<file path="config.mk">
export PLATFORM = ihp-sg13g2
export DESIGN_NAME = bram_stream_reader
export DESIGN_NICKNAME = d
export VERILOG_FILES = /design/src/rtl/bram_stream_reader.sv
export SDC_FILE = /design/constraint.sdc
export NUM_CORES = 1
export LEC_CHECK = 0
export ABC_CLOCK_PERIOD_IN_PS = 1500
export BUFFER_PORTS_ARGS = -buffer_cell sg13g2_buf_4
export CORE_MARGIN = 20
export CORE_UTILIZATION = 28
export DETAILED_ROUTE_END_ITERATION = 10
export PLACE_DENSITY_LB_ADDON = 0.1
export RECOVER_POWER = 100
export SYNTH_ARGS = -nofsm -noshare
export SYNTH_HDL_FRONTEND = slang
export SYNTH_SLANG_ARGS = --single-unit
</file>
<file path="constraint.sdc">
create_clock -name clk -period 1.5 [get_ports clk]
set_input_delay 0.375 -clock clk [delete_from_list [all_inputs] [get_ports clk]]
set_output_delay 0.375 -clock clk [all_outputs]
set_load 0.01 [all_outputs]
</file>
<file path="src/rtl/bram_stream_reader.sv">
// rtl/bram_stream_reader.sv - block reader from BRAM port B onto a valid/ready stream
// Credit-gated reads feed a small skid FIFO so sink backpressure never drops data.

module bram_stream_fifo #(
  parameter int WIDTH = 33,
  parameter int DEPTH = 3,
  parameter int CW    = $clog2(DEPTH + 1)
) (
  input  logic             clk,
  input  logic             rst,
  input  logic             push,
  input  logic [WIDTH-1:0] push_data,
  input  logic             pop,
  output logic [WIDTH-1:0] head,
  output logic [CW-1:0]    count
);
  localparam int PW = (DEPTH > 1) ? $clog2(DEPTH) : 1;

  logic [WIDTH-1:0] mem [DEPTH];
  logic [PW-1:0]    wr_ptr;
  logic [PW-1:0]    rd_ptr;

  assign head = mem[rd_ptr];

  always_ff @(posedge clk) begin
    if (rst) begin
      wr_ptr <= '0;
      rd_ptr <= '0;
      count  <= '0;
      for (int i = 0; i < DEPTH; i++) mem[i] <= '0;
    end else begin
      if (push) begin
        mem[wr_ptr] <= push_data;
        wr_ptr      <= (wr_ptr == PW'(DEPTH - 1)) ? '0 : wr_ptr + PW'(1);
      end
      if (pop) rd_ptr <= (rd_ptr == PW'(DEPTH - 1)) ? '0 : rd_ptr + PW'(1);
      count <= count + CW'(push) - CW'(pop);
    end
  end
endmodule

module bram_stream_reader #(
  parameter int ADDR_W = 13,
  parameter int DATA_W = 32,
  parameter int RD_LAT = 1
) (
  input  logic                clk,
  input  logic                rst,
  input  logic                start,
  input  logic [ADDR_W-1:0]   base_addr,
  input  logic [ADDR_W:0]     len,
  output logic                busy,
  output logic                done,
  output logic [ADDR_W-1:0]   bram_addr,
  output logic                bram_en,
  output logic [DATA_W/8-1:0] bram_we,
  output logic [DATA_W-1:0]   bram_din,
  input  logic [DATA_W-1:0]   bram_dout,
  output logic [DATA_W-1:0]   m_data,
  output logic                m_valid,
  input  logic                m_ready,
  output logic                m_last
);
  localparam int DEPTH = RD_LAT + 2;
  localparam int CW    = $clog2(DEPTH + 1);
  localparam int LW    = ADDR_W + 1;
  localparam logic [LW-1:0] MAX_LEN = {1'b1, {ADDR_W{1'b0}}};

  typedef enum logic [1:0] {IDLE, READ, DRAIN, DONE} state_t;

  state_t          state;
  logic [LW-1:0]   issue_left;
  logic [LW-1:0]   issue_left_next;
  logic [LW-1:0]   len_sat;
  logic [RD_LAT-1:0] pipe_v;
  logic [RD_LAT-1:0] pipe_l;
  logic [RD_LAT-1:0] pipe_v_next;
  logic [RD_LAT-1:0] pipe_l_next;
  logic            last_issue;
  logic            push;
  logic            pop;
  logic [CW-1:0]   fifo_count;
  logic [CW-1:0]   count_next;
  logic [DATA_W:0] fifo_head;
  logic            credit_ok;

  assign bram_we  = '0;
  assign bram_din = '0;

  // Each tracked read carries a flag marking the final word of the transfer.
  assign push    = pipe_v[RD_LAT-1];
  assign m_valid = (fifo_count != '0);
  assign m_data  = fifo_head[DATA_W-1:0];
  assign m_last  = m_valid & fifo_head[DATA_W];
  assign pop     = m_valid & m_ready;

  bram_stream_fifo #(
    .WIDTH (DATA_W + 1),
    .DEPTH (DEPTH),
    .CW    (CW)
  ) u_fifo (
    .clk       (clk),
    .rst       (rst),
    .push      (push),
    .push_data ({pipe_l[RD_LAT-1], bram_dout}),
    .pop       (pop),
    .head      (fifo_head),
    .count     (fifo_count)
  );

  // bram_en is registered, so credits are judged on next-cycle occupancy.
  always_comb begin
    len_sat         = (len > MAX_LEN) ? MAX_LEN : len;
    last_issue      = bram_en && (issue_left == LW'(1));
    issue_left_next = issue_left - LW'(bram_en);
    pipe_v_next     = RD_LAT'({pipe_v, bram_en});
    pipe_l_next     = RD_LAT'({pipe_l, last_issue});
    count_next      = fifo_count + CW'(push) - CW'(pop);
    credit_ok       = (issue_left_next != '0) &&
                      (($countones(pipe_v_next) + int'(count_next)) < DEPTH);
  end

  always_ff @(posedge clk) begin
    if (rst) begin
      state      <= IDLE;
      busy       <= 1'b0;
      done       <= 1'b0;
      bram_en    <= 1'b0;
      bram_addr  <= '0;
      issue_left <= '0;
      pipe_v     <= '0;
      pipe_l     <= '0;
    end else begin
      done    <= 1'b0;
      bram_en <= 1'b0;
      pipe_v  <= pipe_v_next;
      pipe_l  <= pipe_l_next;
      if (bram_en) begin
        bram_addr  <= bram_addr + ADDR_W'(1);
        issue_left <= issue_left_next;
      end
      case (state)
        IDLE: begin
          if (start) begin
            busy      <= 1'b1;
            bram_addr <= base_addr;
            if (len == '0) begin
              state <= DONE;
              done  <= 1'b1;
            end else begin
              state      <= READ;
              issue_left <= len_sat;
              bram_en    <= 1'b1;
            end
          end
        end
        READ: begin
          if (issue_left_next == '0) state <= DRAIN;
          else bram_en <= credit_ok;
        end
        DRAIN: begin
          if (pop && m_last) begin
            state <= DONE;
            done  <= 1'b1;
          end
        end
        DONE: begin
          state <= IDLE;
          busy  <= 1'b0;
        end
        default: state <= IDLE;
      endcase
    end
  end
endmodule

</file>
# [Word level (Yosys, flattened, before mapping)]
# Memory sizes are Yosys's and may differ from the RTL's. A register that Yosys moved wholly into a read port is not among the register bits.
# Index checks and enable logic that the tools add are counted.
[word_totals] mem_bits_rw=99 regBits=40 wordCells=79 n_memories=1
[classes] n_reduce_logical=12 n_addsub=7 n_eq_ne=9 muxes=35 magnitude_cmp=2 bitwise_logic=2
[mem_list] name="u_fifo.mem" words=3 word_bits=33 rd=1 rd_ports_with_merged_regs=1 write_ports=3 line_no="19" rtl="logic [WIDTH-1:0] mem [DEPTH];"
[ops] cell="14-bit two-way mux" n=5
[ops] cell="13-bit two-way mux" n=3
[ops] cell="33-bit two-way mux" n=1
[ops] cell="33-bit OR reduction" n=1
[ops] cell="14-bit zero test" n=2
[ops] cell="2-bit two-way mux" n=9
[ops] cell="14-bit by 1-bit equality test with 1-bit output, second input constant" n=1
[ops] cell="14-bit > comparator, second input constant" n=1
[ops] cell="14-bit nonzero test" n=1
[ops] cell="14-bit by 1-bit subtractor with 14-bit output" n=1
[ops] cell="13-bit by 1-bit adder with 13-bit output, second input constant" n=1
[ops] cell="1-bit two-way mux" n=13
[ops] cell="2-bit equality test, second input constant" n=4
[ops] cell="2-bit case mux with 4 select lines" n=1
[ops] cell="2-bit inequality test, second input constant" n=3
[ops] cell="1-bit case mux with 2 select lines" n=3
[ops] cell="2-bit by 1-bit adder with 2-bit output, second input constant" n=2
[ops] cell="2-bit nonzero test" n=2
[ops] cell="1-bit by 2-bit adder with 3-bit output" n=1
[ops] cell="1-bit logical AND" n=3
[ops] cell="3-bit by 2-bit less-than comparator with 1-bit output, second input constant" n=1
[ops] cell="3-bit AND reduction" n=1
[ops] cell="2-bit by 1-bit adder with 2-bit output" n=1
[ops] cell="1-bit bitwise AND" n=2
[ops] cell="4 further kinds" n=4

# [Longest topological paths before layout]
# Gate-level depths: netlist of run 1.
[logic_depth] ltp_word=8 depth_mapped=8

# [Cells and area by module]
# From an unflattened synthesis of run 1, not the netlist that was laid out.
[hier_totals] cells_unflattened=806 area_unflattened_um2=16197.0
[by_module_without_submodules] module="bram_stream_fifo" n_inst=1 area_per_inst_um2=12461.3 seq_area_each_um2=6858.4 cells_per_inst=553
[by_module_without_submodules] module="bram_stream_reader" n_inst=1 area_per_inst_um2=3735.7 seq_area_each_um2=1665.6 cells_per_inst=253

# [Least setup slack after synthesis of run 1]
# OpenSTA, ideal clock, no wires.
[synth_timing] path_type="input-to-reg" from="input port rst" to="memory u_fifo.mem[3][32]" cell_stages=7 path_slack_ns=0.300 arrival_ns=1.078 n_path_buf=3 setup_ns=0.122 cell_sequence="buf_2 -> inv_4 -> nand3_1 -> nor2_1 -> buf_2 -> buf_4 -> mux2_1"
[synth_rtl] item="start, declared" line_no="48" rtl="input logic rst,"
[synth_rtl] item="end, declared" line_no="19"

==> results of run 1 <==
==> state kept, by name, summed over array words and instances, names as in the netlist, named ones only <==
register / flops
issue_left: 14
bram_en: 1
bram_addr: 13
u_fifo.wr_ptr: 2
state: 2
u_fifo.count: 2
u_fifo.mem: 132
done: 1
pipe_v: 1
busy: 1
u_fifo.rd_ptr: 2
pipe_l: 1
==> per-layer routing <==
metal	wire [microns]	track usage	vias to the layer above
Metal4	78	0	0
Metal2	17100	0.131	2779
Metal3	14800	0.0957	24
Metal5	0	0	-
Metal1	-	-	3580
==> cell families (layout without fill, tap and decap cells) <==
| family | count (synthesis) | after routing | share of synthesized area |
|---|---|---|---|
| xor+xnor | 23 | 23 | 0.0213 |
| flops | 174 | 174 | 0.544 |
| other cells | 2 | 210 | 0.000926 |
| buf+inv | 105 | 276 | 0.0555 |
| simple gates | 316 | 316 | 0.163 |
| mux | 66 | 66 | 0.118 |
| compound gates | 163 | 163 | 0.0969 |
==> worst register-to-register path: stages, from the launching register on <==
cell and delay (ns):
dfrbpq_1 0.23, nand3_1 0.11, nor2_1 0.09, buf_1 0.27, buf_1 0.29, mux2_1 0.22
==> power groups by stage <==
| stage | registers, mW | logic [mW] | clock network (mW) |
|---|---|---|---|
| 2_1_floorplan | 6.72 | 0.702 | 0 |
| 3_3_place_gp | 6.76 | 1.10 | 0 |
| 3_5_place_dp | 6.76 | 1.09 | 0 |
| 4_1_cts | 6.70 | 1.12 | 4.92 |
| 5_1_grt | 6.71 | 1.19 | 5.13 |
| 6_report | 6.70 | 1.07 | 4.80 |
==> timing repair <==
action | in CTS | in global routing
setup endpoints to repair | 33 | 33
setup buffers | 8 | 2
gates resized for setup | 12 | 4
pin swaps | 1 | 0
==> cell type report <==
| cell class | count | share of cell area |
|---|---|---|
| multi-input combinational | 568 | 0.305 |
| timing repair buffer | 204 | 0.122 |
| tie | 210 | 0.0747 |
| clock buffer | 49 | 0.0737 |
| clock inverter | 14 | 0.00374 |
| inverter | 9 | 0.00267 |
| sequential | 174 | 0.418 |
==> cell usage after synthesis <==
cell type    n
and4_1       1
nor2_2       2
dfrbpq_1   174
o21ai_1    120
nor4_1       3
buf_2       23
buf_8        2
a21oi_1     29
mux2_1      33
nand2_1    213
nor3_2       2
a22oi_1      7
or2_1        4
buf_4        6
a221oi_1     1
inv_4        1
inv_1        8
nor4_2       4
nand4_1      8
nor2_1      32
a21o_1       6
tielo        1
and2_1       5
mux4_1      33
nand2b_1     7
xor2_1       6
nor2b_1      4
buf_1       65
nor2b_2      2
nand3_1      7
nor3_1      14
nand2_2      1
or4_1        3
and3_1       2
tiehi        1
xnor2_1     17
nand3b_1     2
==> worst min-delay path by stage <==
| stage | start | endpoint | slack (ns) | cells after the start |
|---|---|---|---|---|
| 4_1_cts | bram_dout[13] | u_fifo.mem[2][13] | 0.13 | 3 |
| 5_1_grt | bram_dout[6] | u_fifo.mem[0][6] | 0.13 | 3 |
| 3_5_place_dp | u_fifo.mem[2][21] | u_fifo.mem[2][21] | 0.29 | 2 |
| 2_1_floorplan | u_fifo.mem[1][0] | u_fifo.mem[1][0] | 0.28 | 2 |
| 6_report | bram_dout[6] | u_fifo.mem[1][6] | 0.17 | 3 |
| 3_3_place_gp | u_fifo.mem[2][18] | u_fifo.mem[2][18] | 0.29 | 2 |
==> flow_summary.ini, run 1 <==
[hold_path]
hp-class = in2reg

[timing]
finalCriticalPeriod_ns = 1.51
fin_crit_sh = 1.00
fanout_violations = 1
finalClockSkew_ns = 0.00532
fmax_ghz = 0.664
slew_headroom = 0.864
hold_violations = 0
rsz0062_at_grt = true
finalSetupTns_ns = -0.0152
fin_ws_ns = -0.00609
tightestPinTransition_ns = 0.342
maxSlewViolCount = 0
holdWs_ns = 0.169
setup_viol = 3

[setup_path]
rrSetupSlack_ns = 0.18
end_kind = output port
cp_top_family = buffers and inverters
slowest_stage = mux4_1
timing.rr.start = u_fifo.wr_ptr[1]
cp_num_buf_inv = 3
critPathMaxStageDelay_ns = 0.27
worstSetupEndpoint = m_data[24]
worst-path-max-fanout = 8
crit_cells = 4
cp.required_ns = 1.12
crit_arrival_ns = 1.13
rr_worst_depth = 5
start_kind = register
critPathKind = reg2out
r2r_end = u_fifo.mem[3][14]
crit_path_frequent_cell = buf_16
cp_cell_sequence = buf_16 -> buf_16 -> mux4_1 -> buf_8

[cells_and_area]
fin_nets = 1279
final_layout_size_suffix_gt1_frac = 0.137
area_growth_pct = 30.2
post-route-util = 0.375
seqCellArea_sq_um = 8530
final_cell_mix = nand2_1 (214), tiehi (174), dfrbpq_1 (172)
fillerInstances = 3480
antenna_cells = 0
postLayoutCellArea_sq_um = 20400
final_common_cell = nand2_1
stdcell_count = 1228
multi_input_area_sq_um = 6230

[power_and_ir_drop]
finalPower_mw = 12.6
internal_power_mw = 10.3
vdd_drop_max_mv = 7.48
power.share.clock = 0.382
power_leakage_nw = 2230
sw_frac_of_total = 0.181
power.switching_mw = 2.27
seqPwrFrac = 0.533
p_comb_frac = 0.085
p_per_area_nw_per_um2 = 616

[routing]
drc = 0
ant_nets = 0
routed_wl_microns = 32100
vias_per_cell = 5.20
drt_iter0_markers = 164
wire_per_inst_microns = 26.1
drt-pass1-iter-count = 4
vias = 6383

[global_routing]
grtUsageTotal = 0.0557
grt_first_pass_wirelength_microns = 49200
grt.overflow.total = 0
antenna_found_initial = 0
grt_pass1_vias = 7043
grt_max_degree = 17

[placement]
place_hpwl_microns = 24300
placed_cell_area_sq_um = 18900
io_buffers = 112
placed_cells = 1156
finalWeightedCongestion = 0.518
dp_slack_ns = 0.116

[job]
max_cap_viol_count = 0

[floorplanning]
core_sq_um = 54500
die_h_microns = 277
nWellTaps = 0
die_w_microns = 277
fp-row-count = 61
ios = 149
die-area_sq_um = 76500
initial_core_util = 0.288

[clock_network]
clockBufferDepth = 3
hold_buffers = 0
clk_pin_slew_ns = 0.03
cts_root_buf = buf_8
htreeDepth = 5
cts_buffers = 49
cts_tree = done
clock_sink_count = 174
clk_latency_ns = 0.37

[synthesis]
yosys.area.top_type = dfrbpq_1
yosys-top-cells-area = dfrbpq_1 (54%), nand2_1 (9.9%), mux4_1 (8.0%)
synth_top_area_share = 0.544
ys_ff_latch = 174
ys_seq_area_frac = 0.544
yosysWarnings = 1
netlist_area_sq_um = 15700
synth.avg_cell_area_sq_um = 18.5
synthCells = 849
yosysUniqueCellTypes = 37

[run_status]
violations = max-fanout violations, negative setup slack
status = complete, but fails checks
(Power assumes the default switching activity.)
==> inputs of run 2 (changes only) <==
--- a/config.mk
+++ b/config.mk
@@ -9,9 +9,9 @@
 export BUFFER_PORTS_ARGS = -buffer_cell sg13g2_buf_4
 export CORE_MARGIN = 20
 export CORE_UTILIZATION = 28
+export CTS_CLUSTER_SIZE = 8
 export DETAILED_ROUTE_END_ITERATION = 10
 export PLACE_DENSITY_LB_ADDON = 0.1
-export RECOVER_POWER = 100
 export SYNTH_ARGS = -nofsm -noshare
 export SYNTH_HDL_FRONTEND = slang
 export SYNTH_SLANG_ARGS = --single-unit
==> flow_summary.ini, run 2 (synthesized netlist as in run 1, its figures left out) <==
[floorplanning]
initial_core_util = 0.288
nWellTaps = 0
fp-row-count = 61
die_w_microns = 277
die-area_sq_um = 76500
ios = 149
die_h_microns = 277
core_sq_um = 54500

[setup_path]
rrSetupSlack_ns = 0.32
r2r_end = state[0]
timing.rr.start = issue_left[5]
cp.required_ns = 1.12
critPathKind = reg2out
worst-path-max-fanout = 8
critPathMaxStageDelay_ns = 0.25
cp_num_buf_inv = 3
crit_arrival_ns = 1.13
slowest_stage = mux4_1
end_kind = output port
start_kind = register
rr_worst_depth = 5
cp_cell_sequence = buf_2 -> buf_16 -> mux4_1 -> buf_4
cp_top_family = buffers and inverters

[hold_path]
min_to = u_fifo.mem[1][6]
hold_start = bram_dout[6]
hp-class = in2reg
whs_path_depth = 3

[placement]
placed_cell_area_sq_um = 18900
place_hpwl_microns = 24300
finalWeightedCongestion = 0.518
io_buffers = 112
dp_slack_ns = 0.116

[routing]
metal3_length_microns = 14800
wl_metal2_microns = 17000
ant_nets = 0
wl_metal4_microns = 192
drt_iter0_markers = 161
wire_per_inst_microns = 26.1
drt-pass1-iter-count = 4
vias = 6385
routed_wl_microns = 32000
drc = 0
vias_per_cell = 5.20

[global_routing]
grt_pass1_vias = 7043
grt.overflow.total = 0
grtUsageTotal = 0.0557
grt_max_degree = 17
antenna_found_initial = 0
grt_first_pass_wirelength_microns = 49200

[cells_and_area]
top_regs = u_fifo.mem: 132 flops, issue_left: 14 flops, bram_addr: 13 flops
area_growth_pct = 32.0
final_layout_size_suffix_gt1_frac = 0.178
final_common_cell = nand2_1
fin_nets = 1279
antenna_cells = 0
largest-register = u_fifo.mem
largest_register_ffs = 132
final_cell_mix = nand2_1 (213), tiehi (174), dfrbpq_1 (172)
postLayoutCellArea_sq_um = 20700

[power_and_ir_drop]
p_per_area_nw_per_um2 = 609
power_leakage_nw = 2220
vdd_drop_max_mv = 7.49
finalPower_mw = 12.6

[timing]
finalClockSkew_ns = 0.00634
holdWs_ns = 0.170
fmax_ghz = 0.663
finalCriticalPeriod_ns = 1.51
maxSlewViolCount = 0
fanout_violations = 1
setup_viol = 3
slew_headroom = 0.894
finalSetupTns_ns = -0.0220
tightestPinTransition_ns = 0.266
fin_ws_ns = -0.00849
fin_crit_sh = 1.01
rsz0062_at_grt = true
hold_violations = 0

[job]
max_cap_viol_count = 0

[clock_network]
clock_sink_count = 174
clockBufferDepth = 3
cts_buffers = 49
clk_latency_ns = 0.37
cts_tree = done
clk_pin_slew_ns = 0.03
htreeDepth = 5
cts_root_buf = buf_8

[run_status]
status = complete, but fails checks
violations = max-fanout violations, negative setup slack
-- run 2: cell count changes in the layout (fill, tap and decap cells not counted), sizes merged --
cell,change
buf,+6
dlygate4sd2,-6
-- run 2: what timing repair did --
item	4_1_cts	5_1_grt
setup endpoints to repair	33	33
pin swaps	1	0
cloned	0	0
gates resized for setup	12	4
hold buffers	0	0
setup buffers	8	2
-- run 2: metrics by stage --
stage,utilization,instances
3_3_place_gp,0.347,1156
4_1_cts,0.380,1227
2_1_floorplan,-,1057
3_5_place_dp,0.347,1156
5_1_grt,0.380,1228
6_report,0.380,1228
-- run 2: routing by layer --
layer   part of all wire  vias up  global-route usage
Metal2              0.53     2767               0.131
Metal3              0.46       38              0.0957
Metal1                 -     3580                   -
Metal4            0.0060        0                   0
Metal5                 0        -                   0
-- run 2: area by class of cell --
| type | count | area, sq um |
|---|---|---|
| inverter | 9 | 54.4 |
| fill | 3452 | 33800 |
| timing repair buffer | 204 | 2740 |
| multi-input combinational | 568 | 6270 |
| clock buffer | 49 | 1500 |
| clock inverter | 14 | 76.2 |
| sequential | 174 | 8530 |
| tie | 210 | 1520 |
-- run 2: power breakdown --
group          switching, mW  internal [mW]  total (mW)
registers              0.127           6.57        6.70
logic                  0.546          0.560        1.11
clock network           1.60           3.19        4.80
-- run 2: worst max-delay path by stage --
stage             start                 to  slack [ns]  cells past startpoint
2_1_floorplan       rst  u_fifo.mem[3][32]        0.30                      7
4_1_cts        register         m_data[24]       -0.06                      4
6_report       register          m_data[7]      -0.008                      4
3_3_place_gp    len[12]     issue_left[12]        0.11                      6
3_5_place_dp        rst  u_fifo.mem[2][11]        0.12                      8
5_1_grt        register         m_data[24]       -0.10                      4
-- run 2: worst register-to-register path, stage by stage, from the launching register on --
cell and delay, ns:
dfrbpq_1 0.21, or4_1 0.25, nor4_1 0.27, nand2_1 0.17
a21oi_1 0.09, a21oi_1 0.07
==> inputs of run 3 (changes only) <==
--- a/config.mk
+++ b/config.mk
@@ -7,11 +7,12 @@
 export LEC_CHECK = 0
 export ABC_CLOCK_PERIOD_IN_PS = 1500
 export BUFFER_PORTS_ARGS = -buffer_cell sg13g2_buf_4
+export CORE_ASPECT_RATIO = 1.4
 export CORE_MARGIN = 20
 export CORE_UTILIZATION = 28
-export CTS_CLUSTER_SIZE = 8
 export DETAILED_ROUTE_END_ITERATION = 10
 export PLACE_DENSITY_LB_ADDON = 0.1
+export REMOVE_ABC_BUFFERS = 1
 export SYNTH_ARGS = -nofsm -noshare
 export SYNTH_HDL_FRONTEND = slang
 export SYNTH_SLANG_ARGS = --single-unit
==> flow_summary.ini, run 3 (synthesized netlist as in run 1, its figures left out) <==
[clock_network]
clockBufferDepth = 3
cts_buffers = 49
clock_sink_count = 174
cts_root_buf = buf_8
clk_pin_slew_ns = 0.03
htreeDepth = 5
clk_latency_ns = 0.39
cts_tree = done

[timing]
hold_violations = 0
fin_ws_ns = -0.00804
fanout_violations = 1
tightestPinTransition_ns = 0.286
finalClockSkew_ns = 0.00687
fin_crit_sh = 1.01
finalCriticalPeriod_ns = 1.51
slew_headroom = 0.886
fmax_ghz = 0.663
setup_viol = 2
maxSlewViolCount = 0
rsz0062_at_grt = true

[setup_path]
crit_cells = 4
worst-path-max-fanout = 7
critPathKind = reg2out
crit_arrival_ns = 1.13
cp_num_buf_inv = 3
rr_worst_depth = 5
cp_cell_sequence = buf_16 -> buf_16 -> mux4_1 -> buf_4
end_kind = output port
slowest_stage = mux4_1
crit_path_frequent_cell = buf_16
cp.required_ns = 1.12
cp_top_family = buffers and inverters
start_kind = register
critPathMaxStageDelay_ns = 0.27

[job]
max_cap_viol_count = 0

[global_routing]
grt_pass1_vias = 7157
antenna_found_initial = 0
grt.overflow.total = 0
grt_first_pass_wirelength_microns = 50200
grtUsageTotal = 0.0574
grt_max_degree = 17

[placement]
finalWeightedCongestion = 0.514
place_hpwl_microns = 25000
dp_slack_ns = 0.0713
io_buffers = 112

[power_and_ir_drop]
power_leakage_nw = 2270
p_per_area_nw_per_um2 = 611
vdd_drop_max_mv = 11.6

[cells_and_area]
antenna_cells = 0
fin_nets = 1280
area_growth_pct = 31.6
post-route-util = 0.374
largest_register_ffs = 132
final_cell_mix = nand2_1 (213), tiehi (174), dfrbpq_1 (172)
top_regs = u_fifo.mem: 132 flops, issue_left: 14 flops, bram_addr: 13 flops
final_layout_size_suffix_gt1_frac = 0.170
largest-register = u_fifo.mem
final_common_cell = nand2_1

[routing]
wire_per_inst_microns = 26.3
ant_nets = 0
routed_wl_microns = 32300
drc = 0
vias_per_cell = 5.22
vias = 6420
drt-pass1-iter-count = 4
drt_iter0_markers = 198

[floorplanning]
fp-row-count = 73
die_w_microns = 240
die-area_sq_um = 76800
nWellTaps = 0
ios = 149
initial_core_util = 0.284
core_sq_um = 55100
die_h_microns = 320

[run_status]
status = complete, but fails checks
violations = max-fanout violations, negative setup slack

[hold_path]
whs_path_depth = 3
hp-class = in2reg
[run 3: cell count changes in the layout (fill, tap and decap cells not counted)]
cell / before / now
buf_4: 118 / 116
buf_8: 46 / 43
buf_1: 48 / 59
buf_2: 21 / 16
[run 3: worst min-delay path: stages]
cell	delay [ns]
buf_4	0.06
nand2_1	0.03
o21ai_1	0.04
[run 3: path summary, 6_finish.rpt]
path / start / end / slack [ns]
worst max-delay path: register / m_data[22] / -0.008
worst max register to register: bram_en / bram_addr[9] / 0.23
worst min register to register: u_fifo.mem[2][18] / u_fifo.mem[2][18] / 0.29
worst min-delay path: bram_dout[29] / u_fifo.mem[2][29] / 0.16
[run 3: routing by layer]
layer | vias to the layer above | global-route usage | wire length, microns
Metal1 | 3595 | - | -
Metal4 | 0 | 0 | 277
Metal2 | 2796 | 0.143 | 17800
Metal5 | - | 0 | 0
Metal3 | 29 | 0.0919 | 14200
[run 3: area by class of cell]
cell class              count  area (sq um)
clock buffers              49          1500
clock inverters            14          76.2
fillers                  3520         34500
inverters                   9          54.4
multi-input cells         568          6270
flip-flops and latches    174          8530
tie cells                 210          1520
repair buffers            205          2670
[run 3: what timing repair did]
action | in CTS | in global routing
hold buffers | 0 | 0
setup buffers | 1 | 0
endpoints found under the setup margin | 33 | 33
resized for setup | 22 | 1
[run 3: power breakdown]
group	total [mW]	switching, mW	internal [mW]
sequential	6.71	0.130	6.58
combinational	1.12	0.551	0.569
clock	4.77	1.57	3.20
[run 3: through the flow]
stage	TNS, ns	cell area [sq um]	instances	hold slack [ns]	power, mW
floorplan	-87.03	16400	961	0.277	7.36
global placement	0	18800	1165	0.288	7.88
detailed placement	0	18800	1165	0.291	7.87
CTS	-0.564	20600	1229	0.116	12.7
global route	-1.62	20600	1229	0.119	13.1
finish	-0.0157	20600	1229	0.159	12.6
